==> config.mk <==
export PLATFORM = asap7
export DESIGN_NAME = noc_mux2
export DESIGN_NICKNAME = d
export VERILOG_FILES = /design/src/rtl/noc_mux2.sv
export SDC_FILE = /design/constraint.sdc
export NUM_CORES = 1
export LEC_CHECK = 0
export ABC_AREA = 1
export BUFFER_PORTS_ARGS = -buffer_cell BUFx2_ASAP7_75t_R
export CAP_MARGIN = 20
export CORE_MARGIN = 2.5
export CORE_UTILIZATION = 40
export CORNER = BC
export CTS_BUF_LIST = BUFx16f_ASAP7_75t_R
export CTS_CLUSTER_DIAMETER = 25
export CTS_CLUSTER_SIZE = 10
export DETAILED_ROUTE_END_ITERATION = 6
export HOLD_SLACK_MARGIN = 15.0
export PLACE_DENSITY_LB_ADDON = 0.15
export SETUP_SLACK_MARGIN = 5.0
export SLEW_MARGIN = 20
export SYNTH_ARGS = -nofsm -noshare
export SYNTH_HDL_FRONTEND = slang
export SYNTH_SLANG_ARGS = --single-unit
==> constraint.sdc <==
# times in ps, capacitances in fF
create_clock -name clk -period 148 [get_ports clk]
set_clock_uncertainty 20 [all_clocks]
set_input_delay 14.8 -clock clk [delete_from_list [all_inputs] [get_ports clk]]
set_output_delay 14.8 -clock clk [all_outputs]
set_load 10 [all_outputs]
==> src/rtl/noc_mux2.sv <==
// 2-to-1 flit mux with one-hot select on sel[1:0]; outputs registered, 1-cycle latency.
// No backpressure or buffering: the selected stream is forwarded every cycle unconditionally.
module noc_mux2 #(
  parameter int DATA_W = 64,
  parameter int VCH_W  = 2,
  parameter int SEL_W  = 5
) (
  input  logic              clk,
  input  logic              rst_,
  input  logic [DATA_W-1:0] idata_0,
  input  logic              ivalid_0,
  input  logic [VCH_W-1:0]  ivch_0,
  input  logic [DATA_W-1:0] idata_1,
  input  logic              ivalid_1,
  input  logic [VCH_W-1:0]  ivch_1,
  input  logic [SEL_W-1:0]  sel,
  output logic [DATA_W-1:0] odata,
  output logic              ovalid,
  output logic [VCH_W-1:0]  ovch,
  output logic              oerr
);

  logic [DATA_W-1:0] data_d, data_q;
  logic              valid_d, valid_q;
  logic [VCH_W-1:0]  vch_d, vch_q;
  logic              err_d, err_q;

  // Only the two low select bits belong to this leaf; the rest address other router ports.
  generate
    if (SEL_W > 2) begin : g_sel_hi
      logic unused_sel_hi;
      assign unused_sel_hi = ^sel[SEL_W-1:2];
    end
  endgenerate

  always_comb begin
    data_d  = '0;
    valid_d = 1'b0;
    vch_d   = '0;
    err_d   = 1'b0;
    case (sel[1:0])
      2'b01: begin
        data_d  = idata_0;
        valid_d = ivalid_0;
        vch_d   = ivch_0;
      end
      2'b10: begin
        data_d  = idata_1;
        valid_d = ivalid_1;
        vch_d   = ivch_1;
      end
      // Both bits set: port 0 wins so the datapath stays deterministic, and the error is flagged.
      2'b11: begin
        data_d  = idata_0;
        valid_d = ivalid_0;
        vch_d   = ivch_0;
        err_d   = 1'b1;
      end
      default: begin
        data_d  = '0;
        valid_d = 1'b0;
        vch_d   = '0;
        err_d   = 1'b0;
      end
    endcase
  end

  always_ff @(posedge clk or negedge rst_) begin
    if (!rst_) begin
      data_q  <= '0;
      valid_q <= 1'b0;
      vch_q   <= '0;
      err_q   <= 1'b0;
    end else begin
      data_q  <= data_d;
      valid_q <= valid_d;
      vch_q   <= vch_d;
      err_q   <= err_d;
    end
  end

  assign odata  = data_q;
  assign ovalid = valid_q;
  assign ovch   = vch_q;
  assign oerr   = err_q;

endmodule

Word-level counts from Yosys, hierarchy flattened
Index checks and enable logic that the tools add are counted.
{ "totals": {"ff_bits": 68, "input_bits": 141, "output_inout_bits": 68, "elab_cells": 12} }
{ "classes": {"eq_ne": 3, "n_mux": 4, "n_reduce_logical": 1} }
{ "op_table": {"columns": ["operator", "count"], "rows": [
  ["$pmux 64 s2", 1],
  ["$eq 2x2->1 const B", 2],
  ["$pmux 2 s2", 1],
  ["$eq 2x1->1 const B", 1],
  ["$pmux 1 s2", 1],
  ["$reduce_or 2->1", 1],
  ["$mux 1", 1]
]} }

Longest topological paths before layout
Gate-level depths: netlist of run 1.
{ "depth": {"ltp_word": 3, "depth_mapped": 6, "depth_no_buf": 3} }

Worst setup path before layout of run 1
No wires, ideal clock.
{ "synth_path": {"kind": "input to register", "start": "input port sel[0]", "end": "register data_q[34], in the netlist odata[34]", "setup_time_ps": 15.0, "arrival_time_ps": 85.8, "required_ps": 113.0, "setup_slack_ps": 27.2, "cell_stages": 6, "path_buffers": 3, "cell_sequence": "BUFx6f INVx2 NAND2x2 BUFx6f BUFx12f OAI21x1"} }
{ "synth_between": {"elab_chain_len": 3, "word_cells_on_any_way": 5, "classes_between": "eq/ne (3); mux (1); reduce/logical (1)"} }
{ "synth_rtl": {"columns": ["element", "line_no", "text"], "rows": [
  ["from (decl)", "16", "input logic [SEL_W-1:0] sel,"],
  ["$eq 2x2->1 or $eq 2x1->1 (tied branches)", "41", "case (sel[1:0])"],
  ["$reduce_or 2->1 (no source line)", null, null],
  ["$pmux 64 s2 *", "41", null],
  ["via data_d[34]", "23", "logic [DATA_W-1:0] data_d, data_q;"],
  ["to (signal assigned)", "75", "data_q <= data_d;"],
  ["to (decl)", "23", null]
]} }
The timed path passes the listed nets; every way through them passes the cells marked *.

Final worst setup path of run 1
{ "layout_path": {"start": "register data_q[5], in the netlist odata[5]", "end": "output port odata[5]"} }
{ "layout_lines": {"columns": ["element", "line_no", "text"], "rows": [
  ["to (decl)", "17", "output logic [DATA_W-1:0] odata,"]
]} }
No word-level cell between the ends.

==> metrics.md, run 1 <==
| Metric | Value |
|---|---|
| Status | finished, violations left |
| Violated checks | hold timing |
| DRT Wirelength | 2008 um |
| I/O pin count | 209 |
| 1st-iter DRT viols | 94 |
| Maximum Capacitance Violations | 0 |
| Area of the mapped netlist | 47.66 sq um |
| Clk slew on worst S/H paths | about 8.4 ps |
| CP max stage delay | 42 ps |
| Slowest cell on the critical path | DFFASRHQNx1 |
| Clock root buffer | BUFx16f |
| Synthesized instance count | 356 |
| Port Buffers | approximately 200 |
| Pre-antenna DRT Iters | 4 |
| P&R area growth vs syn | 103.9% |
| H-tree level count | 3 |
| Max_slew headroom | between 20% and 30% |
| CP endpoint kind | primary output |
| Grt total ovfl | 0 |
| Startpoint Class | flop |
| Tcrit/Tclk final | 96.96% |
| Syn_area_per_cell | around 0.13 sq um |
| M4 wire len | 293 um |
| Slew Limit Fails | 0 |
| Routability-driven placement congestion ratio | 0.5413 |
| Most frequent cells in the layout | BUFx2, INVx1, DFFASRHQNx1, TIEHIx1 |
| Drt drc | 0 |
| Fmax | around 7000 MHz |
| WP data arrival | 109 ps |
| Worst slew pin tran | 235.8 ps |
| Crit path kind | reg -> out |
| Distinct cells, synth | 12 |
| WL/cell | 1.946 um |
| Critical path peak fanout | 1 |
| Commonest non-fill, non-tap cell in the layout | BUFx2 |
| Global-route wire length before repair | 2305 um |
| Wire length on M3 | 934 um |
| P per Cell Area | between 20,000 and 25,000 nW/um^2 |
| Endpoints failing setup | 0 |
| Setup tns final | 0 ps |
| CP Buf/Inv Count | 2 |
| Via count | 5,441 |
| Fin cells | roughly 1,000 |
| Static Leak | between 40 and 50 nW |
| RSZ-0062 raised after global routing | true |
| Row count | 39 |
| Placed cells | 697 |
| Final Critical Period | 143.5 ps |
| Antenna Cells | 0 |
| Post-synthesis sequential area ratio | roughly 54% |
| WHS | -30.20 ps |
| Critical Path RT | roughly 110 ps |
| Register bit total from synthesis | 68 |
| Post-route ant nets | 0 |
| Fillcell total | 407 |
| Effective utilization at floorplan | 41.70% |
| Drt via density | 5.272 |
| Layout Nets | 1,090 |
| Crit path cell chain | INVx1 -> BUFx6f |
| Ys Warns | 1 |
| Worst vdd ir | 14.09 mV |
| Core Footprint | roughly 110 sq um |
| Share of cells above drive strength 1 | 57.23% |
| GRT Total Usage | 7.446% |
| Largest delay share family, worst path | flip-flops |
| Worst hold path class | in -> reg |
| Post-DP HPWL | approximately 1200 um |
| Largest net degree at the start of global routing | 69 |
| Final Hold Fails | 53 |
| DRT M2 WL | just over 500 um |
| Die Y | 15.92 um |
| Clock sink total | 68 |
| CTS tree | done |
| Clock Path Buffers | 2 |
| Die X | 15.92 um |
| Die ar. | between 200 and 300 sq um |
| Vias in the first global route | 4,430 |
| Number of buffers created by CTS | 9 |
==> Yosys cell counts <==
cell,count,area (sq um)
INVx1,135,5.905
OAI21x1,67,7.815
TIEHIx1,1,0.04374
NAND2x2,1,0.1458
BUFx6f,3,0.4374
AND2x2,1,0.08748
INVx2,1,0.05832
NAND2x1,67,5.861
DFFASRHQNx1,68,25.78
BUFx2,7,0.5103
BUFx4f,2,0.2333
BUFx12f,3,0.7873
==> power by group <==
part	switching, mW	internal [mW]	leakage, nW
clock	0.313	0.562	3.11
combinational	0.436	0.374	38.7
sequential	0.0163	0.581	7.74
==> flip-flops by register name (all words and copies together), names as in the netlist <==
signal / cells
odata: 64
oerr: 1
ovalid: 1
ovch: 2
==> repair_timing <==
action                                  4_1_cts  5_1_grt
endpoints found under the setup margin       67       53
setup buffers                                 0        0
hold buffers                                144      175
endpoints found under the hold margin       136      136
resized for setup                            67       94
==> layout make-up <==
class | instances | area (sq um) | share of cell area [%]
Sequential cell | 68 | 25.78 | 26.53
Clock buffer | 9 | 2.887 | 2.971
Inverter | 136 | 5.963 | 6.137
Multi-Input combinational cell | 136 | 13.91 | 14.32
Tie cell | 68 | 2.974 | 3.061
Clock inverter | 7 | 0.3645 | 0.3752
Timing Repair Buffer | 530 | 43.01 | 44.27
Tap cell | 78 | 2.274 | 2.341
==> kinds of logic (layout without fill, tap and decap cells) <==
logic type / after synthesis / after routing / share of synthesized area, %
and+or+nand+nor: 69 / 69 / 12.79
AOI/OAI and AO/OA: 67 / 67 / 16.40
DFF: 68 / 68 / 54.08
other: 1 / 68 / 0.09177
buffers and inverters: 151 / 682 / 16.64
==> final timing paths <==
path	startpoint	endpoint	slack, ps	cells past startpoint
min in group asynchronous	rst_	odata[55]$_DFF_PN0_	48	5
max in group asynchronous	rst_	odata[41]$_DFF_PN0_	10	5
worst max-delay path	odata[5]$_DFF_PN0_	odata[5]	5	2
worst min-delay path	idata_0[58]	odata[58]$_DFF_PN0_	-30	3
==> routing by layer <==
layer / track usage [%] / share of wire (%) / vias to the layer above
M1: - / - / 2104
M2: 11.97 / 25 / 2743
M3: 12.99 / 47 / 439
M4: 4.901 / 15 / 147
M5: 7.586 / 14 / 6
M6: 0 / 0 / 2
M7: 0 / 0 / -
==> metrics by stage <==
step	instance area [sq um]	setup slack [ps]	total power [mW]	util [%]
floorplan	50.59	27.20	0.9567	-
global placement	66.95	14.85	1.129	58.58
detailed placement	66.95	13.45	1.133	58.58
CTS	81.68	5.184	2.113	71.46
global route	97.16	0.4925	2.338	85.01
finish	97.16	4.501	2.282	85.01
(Power assumes the default switching activity.)
==> inputs of run 2 (changes only) <==
Settings changed: ABC_AREA 1 to default, CORE_MARGIN 2.5 to 1.2.
Clock period 148 ps to 160 ps, I/O delays scaled along.
==> metrics.md, run 2 <==
| Metric | Value |
|---|---|
| Status | finished, violations left (unchanged) |
| Violated checks | hold timing (unchanged) |
| Clock sink total | 68 (unchanged) |
| H-tree level count | 3 (unchanged) |
| Wire length on M3 | 833 um (was 934 um) |
| Commonest non-fill, non-tap cell in the layout | BUFx2 (unchanged) |
| Tcrit/Tclk final | ~94% |
| RSZ-0062 raised after global routing | false (was true) |
| Place WS | 22.89 ps (was 13.45 ps) |
| Port Buffers | 205 (unchanged) |
| Layout Nets | 1,100 (was 1,090) |
| Top cell type by total area after synthesis | DFFASRHQNx1 (unchanged) |
| Sequential share of power | 26.6% (was 26.2%) |
| Comb pwr share | 34.5% (was 35.5%) |
| Worst hold path class | in -> reg (unchanged) |
| Ys Warns | 1 (unchanged) |
| Critical path peak fanout | 1 (unchanged) |
| GRT Total Usage | 8.931% (was 7.446%) |
| Most frequent cells in the layout | BUFx2, NAND2x1, INVx1, DFFASRHQNx1, TIEHIx1 (was BUFx2, INVx1, DFFASRHQNx1, TIEHIx1) |
| Critical Path RT | 124 ps (was 113 ps) |
| Internal Power | 1.362 mW (was 1.517 mW) |
| Final Hold Fails | 50 (was 53) |
| Die X | 13.83 um (was 15.92 um) |
| Final Critical Period | around 150 ps |
| Routability-driven placement congestion ratio | 0.5410 (was 0.5413) |
| CP endpoint kind | primary output (unchanged) |
| DRT Wirelength | 1604 um (was 2008 um) |
| Worst vdd ir | 10.47 mV (was 14.09 mV) |
| Pre-antenna DRT Iters | 4 (unchanged) |
| WP data arrival | 114 ps (was 109 ps) |
| Ys async rst share | 100.0% (unchanged) |
| Via count | 5,404 (was 5,441) |
| Core Footprint | 125.5 sq um (was 114.3 sq um) |
| I/O pin count | 209 (unchanged) |
| Share of cells above drive strength 1 | 57.84% (was 57.23%) |
| 1st-iter DRT viols | 44 (was 94) |
| Worst slew pin tran | 59.74 ps (was 235.8 ps) |
| DRT M2 WL | 457 um (was 504 um) |
| Synthesized instance count | 362 (was 356) |
| P per Cell Area | 21,210 nW/um^2 (was 23,490 nW/um^2) |
| Distinct cells, synth | 11 (was 12) |
| Startpoint Class | flop (unchanged) |
| Sw frac | 34.09% (was 33.54%) |
| DR top layer | M5 |
| Utilization after layout | 77.62% (was 85.01%) |
| Effective utilization at floorplan | 41.65% (was 41.70%) |
| Clock share of power | 38.9% (was 38.4%) |
| Vias in the first global route | 4,740 (was 4,430) |
| Max reg flops | 64 (unchanged) |
| Syn_area_per_cell | 0.1444 sq um (was 0.1339 sq um) |
| Antenna Cells | 0 (unchanged) |
| Grt total ovfl | 0 (unchanged) |
| Endpoints failing setup | 0 (unchanged) |
| Fin cells | 1,045 (was 1,032) |
| Setup tns final | 0 ps (unchanged) |
| Max_slew headroom | 81.33% (was 26.32%) |
| Placed cells | 709 (was 697) |
| CTS tree | done (unchanged) |
| Cell with the most instances after synthesis | NAND2x1 (was INVx1) |
| Area share of the largest cell type after synthesis | 49.30% (was 54.08%) |
| WHS | -24.37 ps (was -30.20 ps) |
| Number of buffers created by CTS | 9 (unchanged) |
| Clock root buffer | BUFx16f (unchanged) |
| Row count | 41 (was 39) |
| Hold Path End | odata[61]$_DFF_PN0_ (was odata[58]$_DFF_PN0_) |
| WL/cell | 1.535 um (was 1.946 um) |
| Min-delay src | idata_1[61] (was idata_0[58]) |
| Post-DP HPWL | 1005 um (was 1161 um) |
| Slew Limit Fails | 0 (unchanged) |
| Maximum Capacitance Violations | 0 (unchanged) |
| Largest net degree at the start of global routing | 27 (was 69) |
| Clk slew on worst S/H paths | 8 ps (about the same) |
| P_sw | 704.4 uW (was 765.5 uW) |
| Die ar. | 191.3 sq um (was 253.3 sq um) |
| Final worst slack | 10.14 ps (was 4.501 ps) |
| Clock Path Buffers | 2 (unchanged) |
| Area of the mapped netlist | 52.28 sq um (was 47.66 sq um) |
| Post-route ant nets | 0 (unchanged) |
| M4 wire len | 186 um (was 293 um) |
| Setup Fix Bufs, Post-CTS | 0 (unchanged) |
| Die Y | 13.83 um (was 15.92 um) |
| P&R area growth vs syn | 86.36% (was 103.9%) |
| Post-synthesis sequential area ratio | 49.30% (was 54.08%) |
| Most frequent cells after synthesis | NAND2x1, DFFASRHQNx1, INVx1, OAI21x1, BUFx12f (was INVx1, DFFASRHQNx1, NAND2x1, OAI21x1, BUFx2) |
| Area contributors post-synth | DFFASRHQNx1, NAND2x1, OAI21x1 (was DFFASRHQNx1, OAI21x1, INVx1) |
| Drt drc | 0 (unchanged) |
| Hold path depth | 3 (unchanged) |
| Drt via density | 5.171 (was 5.272) |
| Global-route wire length before repair | 2175 um (was 2305 um) |
| Register bit total from synthesis | 68 (unchanged) |
| Fmax | 6673 MHz |
| Cts hold-fix bufs | 146 (was 144) |
| Synth Flop Type | DFFASRHQNx1 (unchanged) |
| Static Leak | 50.78 nW (was 49.53 nW) |
| Crit path kind | reg -> out (unchanged) |
| Resized cells post-CTS | 0 (was 67) |
## run 2: worst max-delay path by stage
| stage | startpoint | to | slack [ps] | cells after the start |
|---|---|---|---|---|
| final | odata[7]$_DFF_PN0_ | odata[7] | 10 | 2 |
| after floorplan | sel[0] | odata[14]$_DFF_PN0_ | 51 | 4 |
| after detailed placement | sel[0] | odata[5]$_DFF_PN0_ | 23 | 4 |
| after CTS | odata[0]$_DFF_PN0_ | odata[0] | 12 | 2 |
| after global routing | odata[7]$_DFF_PN0_ | odata[7] | 6 | 2 |
| after global placement | sel[0] | odata[7]$_DFF_PN0_ | 24 | 4 |
## run 2: logic make-up (layout without fill, tap and decap cells)
family          after synthesis  in the layout  share of synthesized area (%)
flops                        68             68                          49.30
other cells                   1             68                        0.08366
simple gates                135            135                          22.59
buf+inv                      91            625                          13.08
compound gates               67             67                          14.95
## run 2: final cells by class
cell class,instances,area (sq um)
sequential,68,25.78
tie,68,2.974
clock buffer,9,2.887
multi-input combinational,202,19.62
timing repair buffer,542,40.47
tap,82,2.391
clock inverter,6,0.3353
fill,575,28.10
inverter,68,2.974
## run 2: power groups by stage
stage	logic, mW	registers (mW)	clock network, mW
after global routing	0.738	0.552	0.827
after detailed placement	0.522	0.557	0
after floorplan	0.367	0.556	0
after CTS	0.606	0.550	0.808
after global placement	0.519	0.557	0
final	0.712	0.550	0.804
## run 2: worst max-delay path, cell delays in order, from the launching register on
cell	delay, ps
DFFASRHQNx1	41
INVx1	9
BUFx2	26
## run 2: metrics by stage
stage / area, sq um / power, mW
after floorplan: 55.21 / 0.9226
after global placement: 70.82 / 1.075
after detailed placement: 70.82 / 1.079
after CTS: 84.68 / 1.964
after global routing: 97.44 / 2.118
final: 97.44 / 2.066
## run 2: layer usage
layer	vias to the layer above	global-route usage, %
M7	-	0
M6	0	0
M5	0	6.131
M4	126	4.474
M3	370	17.97
M2	2719	15.65
M1	2189	-
==> inputs of run 3 (changes only) <==
Clock period 160 ps to 142 ps, I/O delays scaled along.
==> metrics.md, run 3 (synthesis gave the netlist of run 2 again) <==
| Metric | Value |
|---|---|
| CTS tree | done (unchanged) |
| Final Hold Fails | 42 (was 50) |
| Die Y | 13.83 um (unchanged) |
| Global-route wire length before repair | 2261 um (was 2175 um) |
| Drt drc | 0 (unchanged) |
| Final worst slack | 2.115 ps (was 10.14 ps) |
| Place WS | 14.46 ps (was 22.89 ps) |
| Grt total ovfl | 0 (unchanged) |
| Clock root buffer | BUFx16f (unchanged) |
| Worst slew pin tran | 49.51 ps (was 59.74 ps) |
| Final Critical Period | 139.9 ps |
| Routability-driven placement congestion ratio | 0.5525 (was 0.5410) |
| Static Leak | 56.76 nW (was 50.78 nW) |
| I/O pin count | 209 (unchanged) |
| Crit path kind | reg -> out (unchanged) |
| Pre-antenna DRT Iters | 4 (unchanged) |
| Endpoints failing setup | 0 (unchanged) |
| Drt via density | 5.326 (was 5.171) |
| Violated checks | hold timing (unchanged) |
| Tcrit/Tclk final | 98.51% |
| Clock sink total | 68 (unchanged) |
| Layout Nets | 1,104 (was 1,100) |
| DRT Wirelength | 1716 um (was 1604 um) |
| Commonest non-fill, non-tap cell in the layout | BUFx2 (unchanged) |
| Core Footprint | 125.5 sq um (unchanged) |
| Startpoint Class | flop (unchanged) |
| Setup Fix Bufs, Post-CTS | 0 (unchanged) |
| Most frequent cells in the layout | BUFx2, NAND2x1, BUFx6f, INVx1 (was BUFx2, NAND2x1, INVx1, DFFASRHQNx1, TIEHIx1) |
| Largest net degree at the start of global routing | 25 (was 27) |
| Fmax | 7149 MHz |
| Die ar. | 191.3 sq um (unchanged) |
| Vias in the first global route | 4,896 (was 4,740) |
| Global route hottest layer | M3 (unchanged) |
| Number of buffers created by CTS | 9 (unchanged) |
| Hold Path End | ovch[0]$_DFF_PN0_ (was odata[61]$_DFF_PN0_) |
| WHS | -28.74 ps (was -24.37 ps) |
| Row count | 41 (unchanged) |
| H-tree level count | 3 (unchanged) |
| Global routing M3 resource utilization | 18.94% (was 17.97%) |
| Port Buffers | 205 (unchanged) |
| RSZ-0062 raised after global routing | true (was false) |
| Status | finished, violations left (unchanged) |
| Clk slew on worst S/H paths | 8 ps (about the same) |
| WL/cell | 1.634 um (was 1.535 um) |
| Clock Path Buffers | 2 (unchanged) |
| P&R area growth vs syn | 96.23% (was 86.36%) |
| Post-DP HPWL | 1003 um (was 1005 um) |
| Critical Path RT | 108 ps (was 124 ps) |
| Utilization after layout | 81.73% (was 77.62%) |
| Max_slew headroom | 84.53% (was 81.33%) |
| Effective utilization at floorplan | 41.65% (unchanged) |
| Die X | 13.83 um (unchanged) |
| 1st-iter DRT viols | 75 (was 44) |
| CP endpoint kind | primary output (unchanged) |
| GRT Total Usage | 9.184% (was 8.931%) |
| Max reg flops | 64 (unchanged) |
| M4 GRT Util | 5.212% (was 4.474%) |
| Post-route ant nets | 0 (unchanged) |
| Antenna Cells | 0 (unchanged) |
| Critical path peak fanout | 1 (unchanged) |
| Via count | 5,592 (was 5,404) |
| Worst setup path startpoint | odata[50]$_DFF_PN0_ (was odata[7]$_DFF_PN0_) |
| Share of cells above drive strength 1 | 57.75% (was 57.84%) |
| M2 usage | 15.42% (was 15.65%) |
| Slew Limit Fails | 0 (unchanged) |
| Worst hold path class | in -> reg (unchanged) |
| Maximum Capacitance Violations | 0 (unchanged) |
| P per Cell Area | 23,600 nW/um^2 (was 21,210 nW/um^2) |
| Worst vdd ir | 10.46 mV (was 10.47 mV) |
| WP data arrival | 106 ps (was 114 ps) |
| Min-delay src | ivch_1[0] (was idata_1[61]) |
| Hold path depth | 3 (unchanged) |
[run 3: changes by cell type in the layout (fill, tap and decap cells not counted), sizes merged]
cell / before / now
BUF: 551 / 555
INV: 74 / 75
[run 3: cell type report]
cell class / instances / area (sq um)
clock buffer: 9 / 2.887
tie: 68 / 2.974
timing repair buffer: 546 / 45.62
clock inverter: 7 / 0.3499
tap: 82 / 2.391
fill: 493 / 22.93
sequential: 68 / 25.78
multi-input combinational: 202 / 19.62
inverter: 68 / 2.974
[run 3: worst max-delay path by stage]
stage               slack, ps  cells after the start                  end
finish                      2                      2            odata[50]
global route             -0.8                      2            odata[50]
global placement           15                      4   odata[7]$_DFF_PN0_
CTS                         2                      2            odata[25]
floorplan                  35                      4  odata[14]$_DFF_PN0_
detailed placement         14                      4   odata[8]$_DFF_PN0_
[run 3: layer usage]
metal | routed length [um] | share of wire [%] | vias up
M1 | - | - | 2198
M2 | 486 | 28 | 2876
M3 | 901 | 53 | 381
M4 | 191 | 11 | 137
M5 | 137 | 8.0 | 0
M6 | 0 | 0 | 0
M7 | 0 | 0 | -
[run 3: report_power, final]
part	switching, mW	total [mW]	internal [mW]	leakage (nW)
logic	0.477	0.897	0.420	45.9
registers	0.0167	0.621	0.604	7.74
clock network	0.319	0.904	0.586	3.10
total	0.812	2.42	1.61	56.8
[run 3: critical path, stage by stage, from the launching register on]
cell and delay, ps:
DFFASRHQNx1 39, INVx1 11, BUFx6f 17
[run 3: timing repair]
| item | 4_1_cts | 5_1_grt |
|---|---|---|
| endpoints found under the setup margin | 68 | 68 |
| hold buffers | 148 | 176 |
| resized for setup | 204 | 0 |
| hold endpoints to repair | 136 | 68 |
[run 3: metrics by stage]
step                power, mW  instances  hold slack (ps)  area (sq um)  setup TNS, ps
floorplan               1.040        429           -22.70         55.21              0
global placement        1.211        710           -1.305         70.79              0
detailed placement      1.215        710           -1.158         70.79              0
CTS                     2.304        874           -31.44         89.77              0
global route            2.480       1050           -29.83         102.6         -2.893
finish                  2.422       1050           -28.74         102.6              0
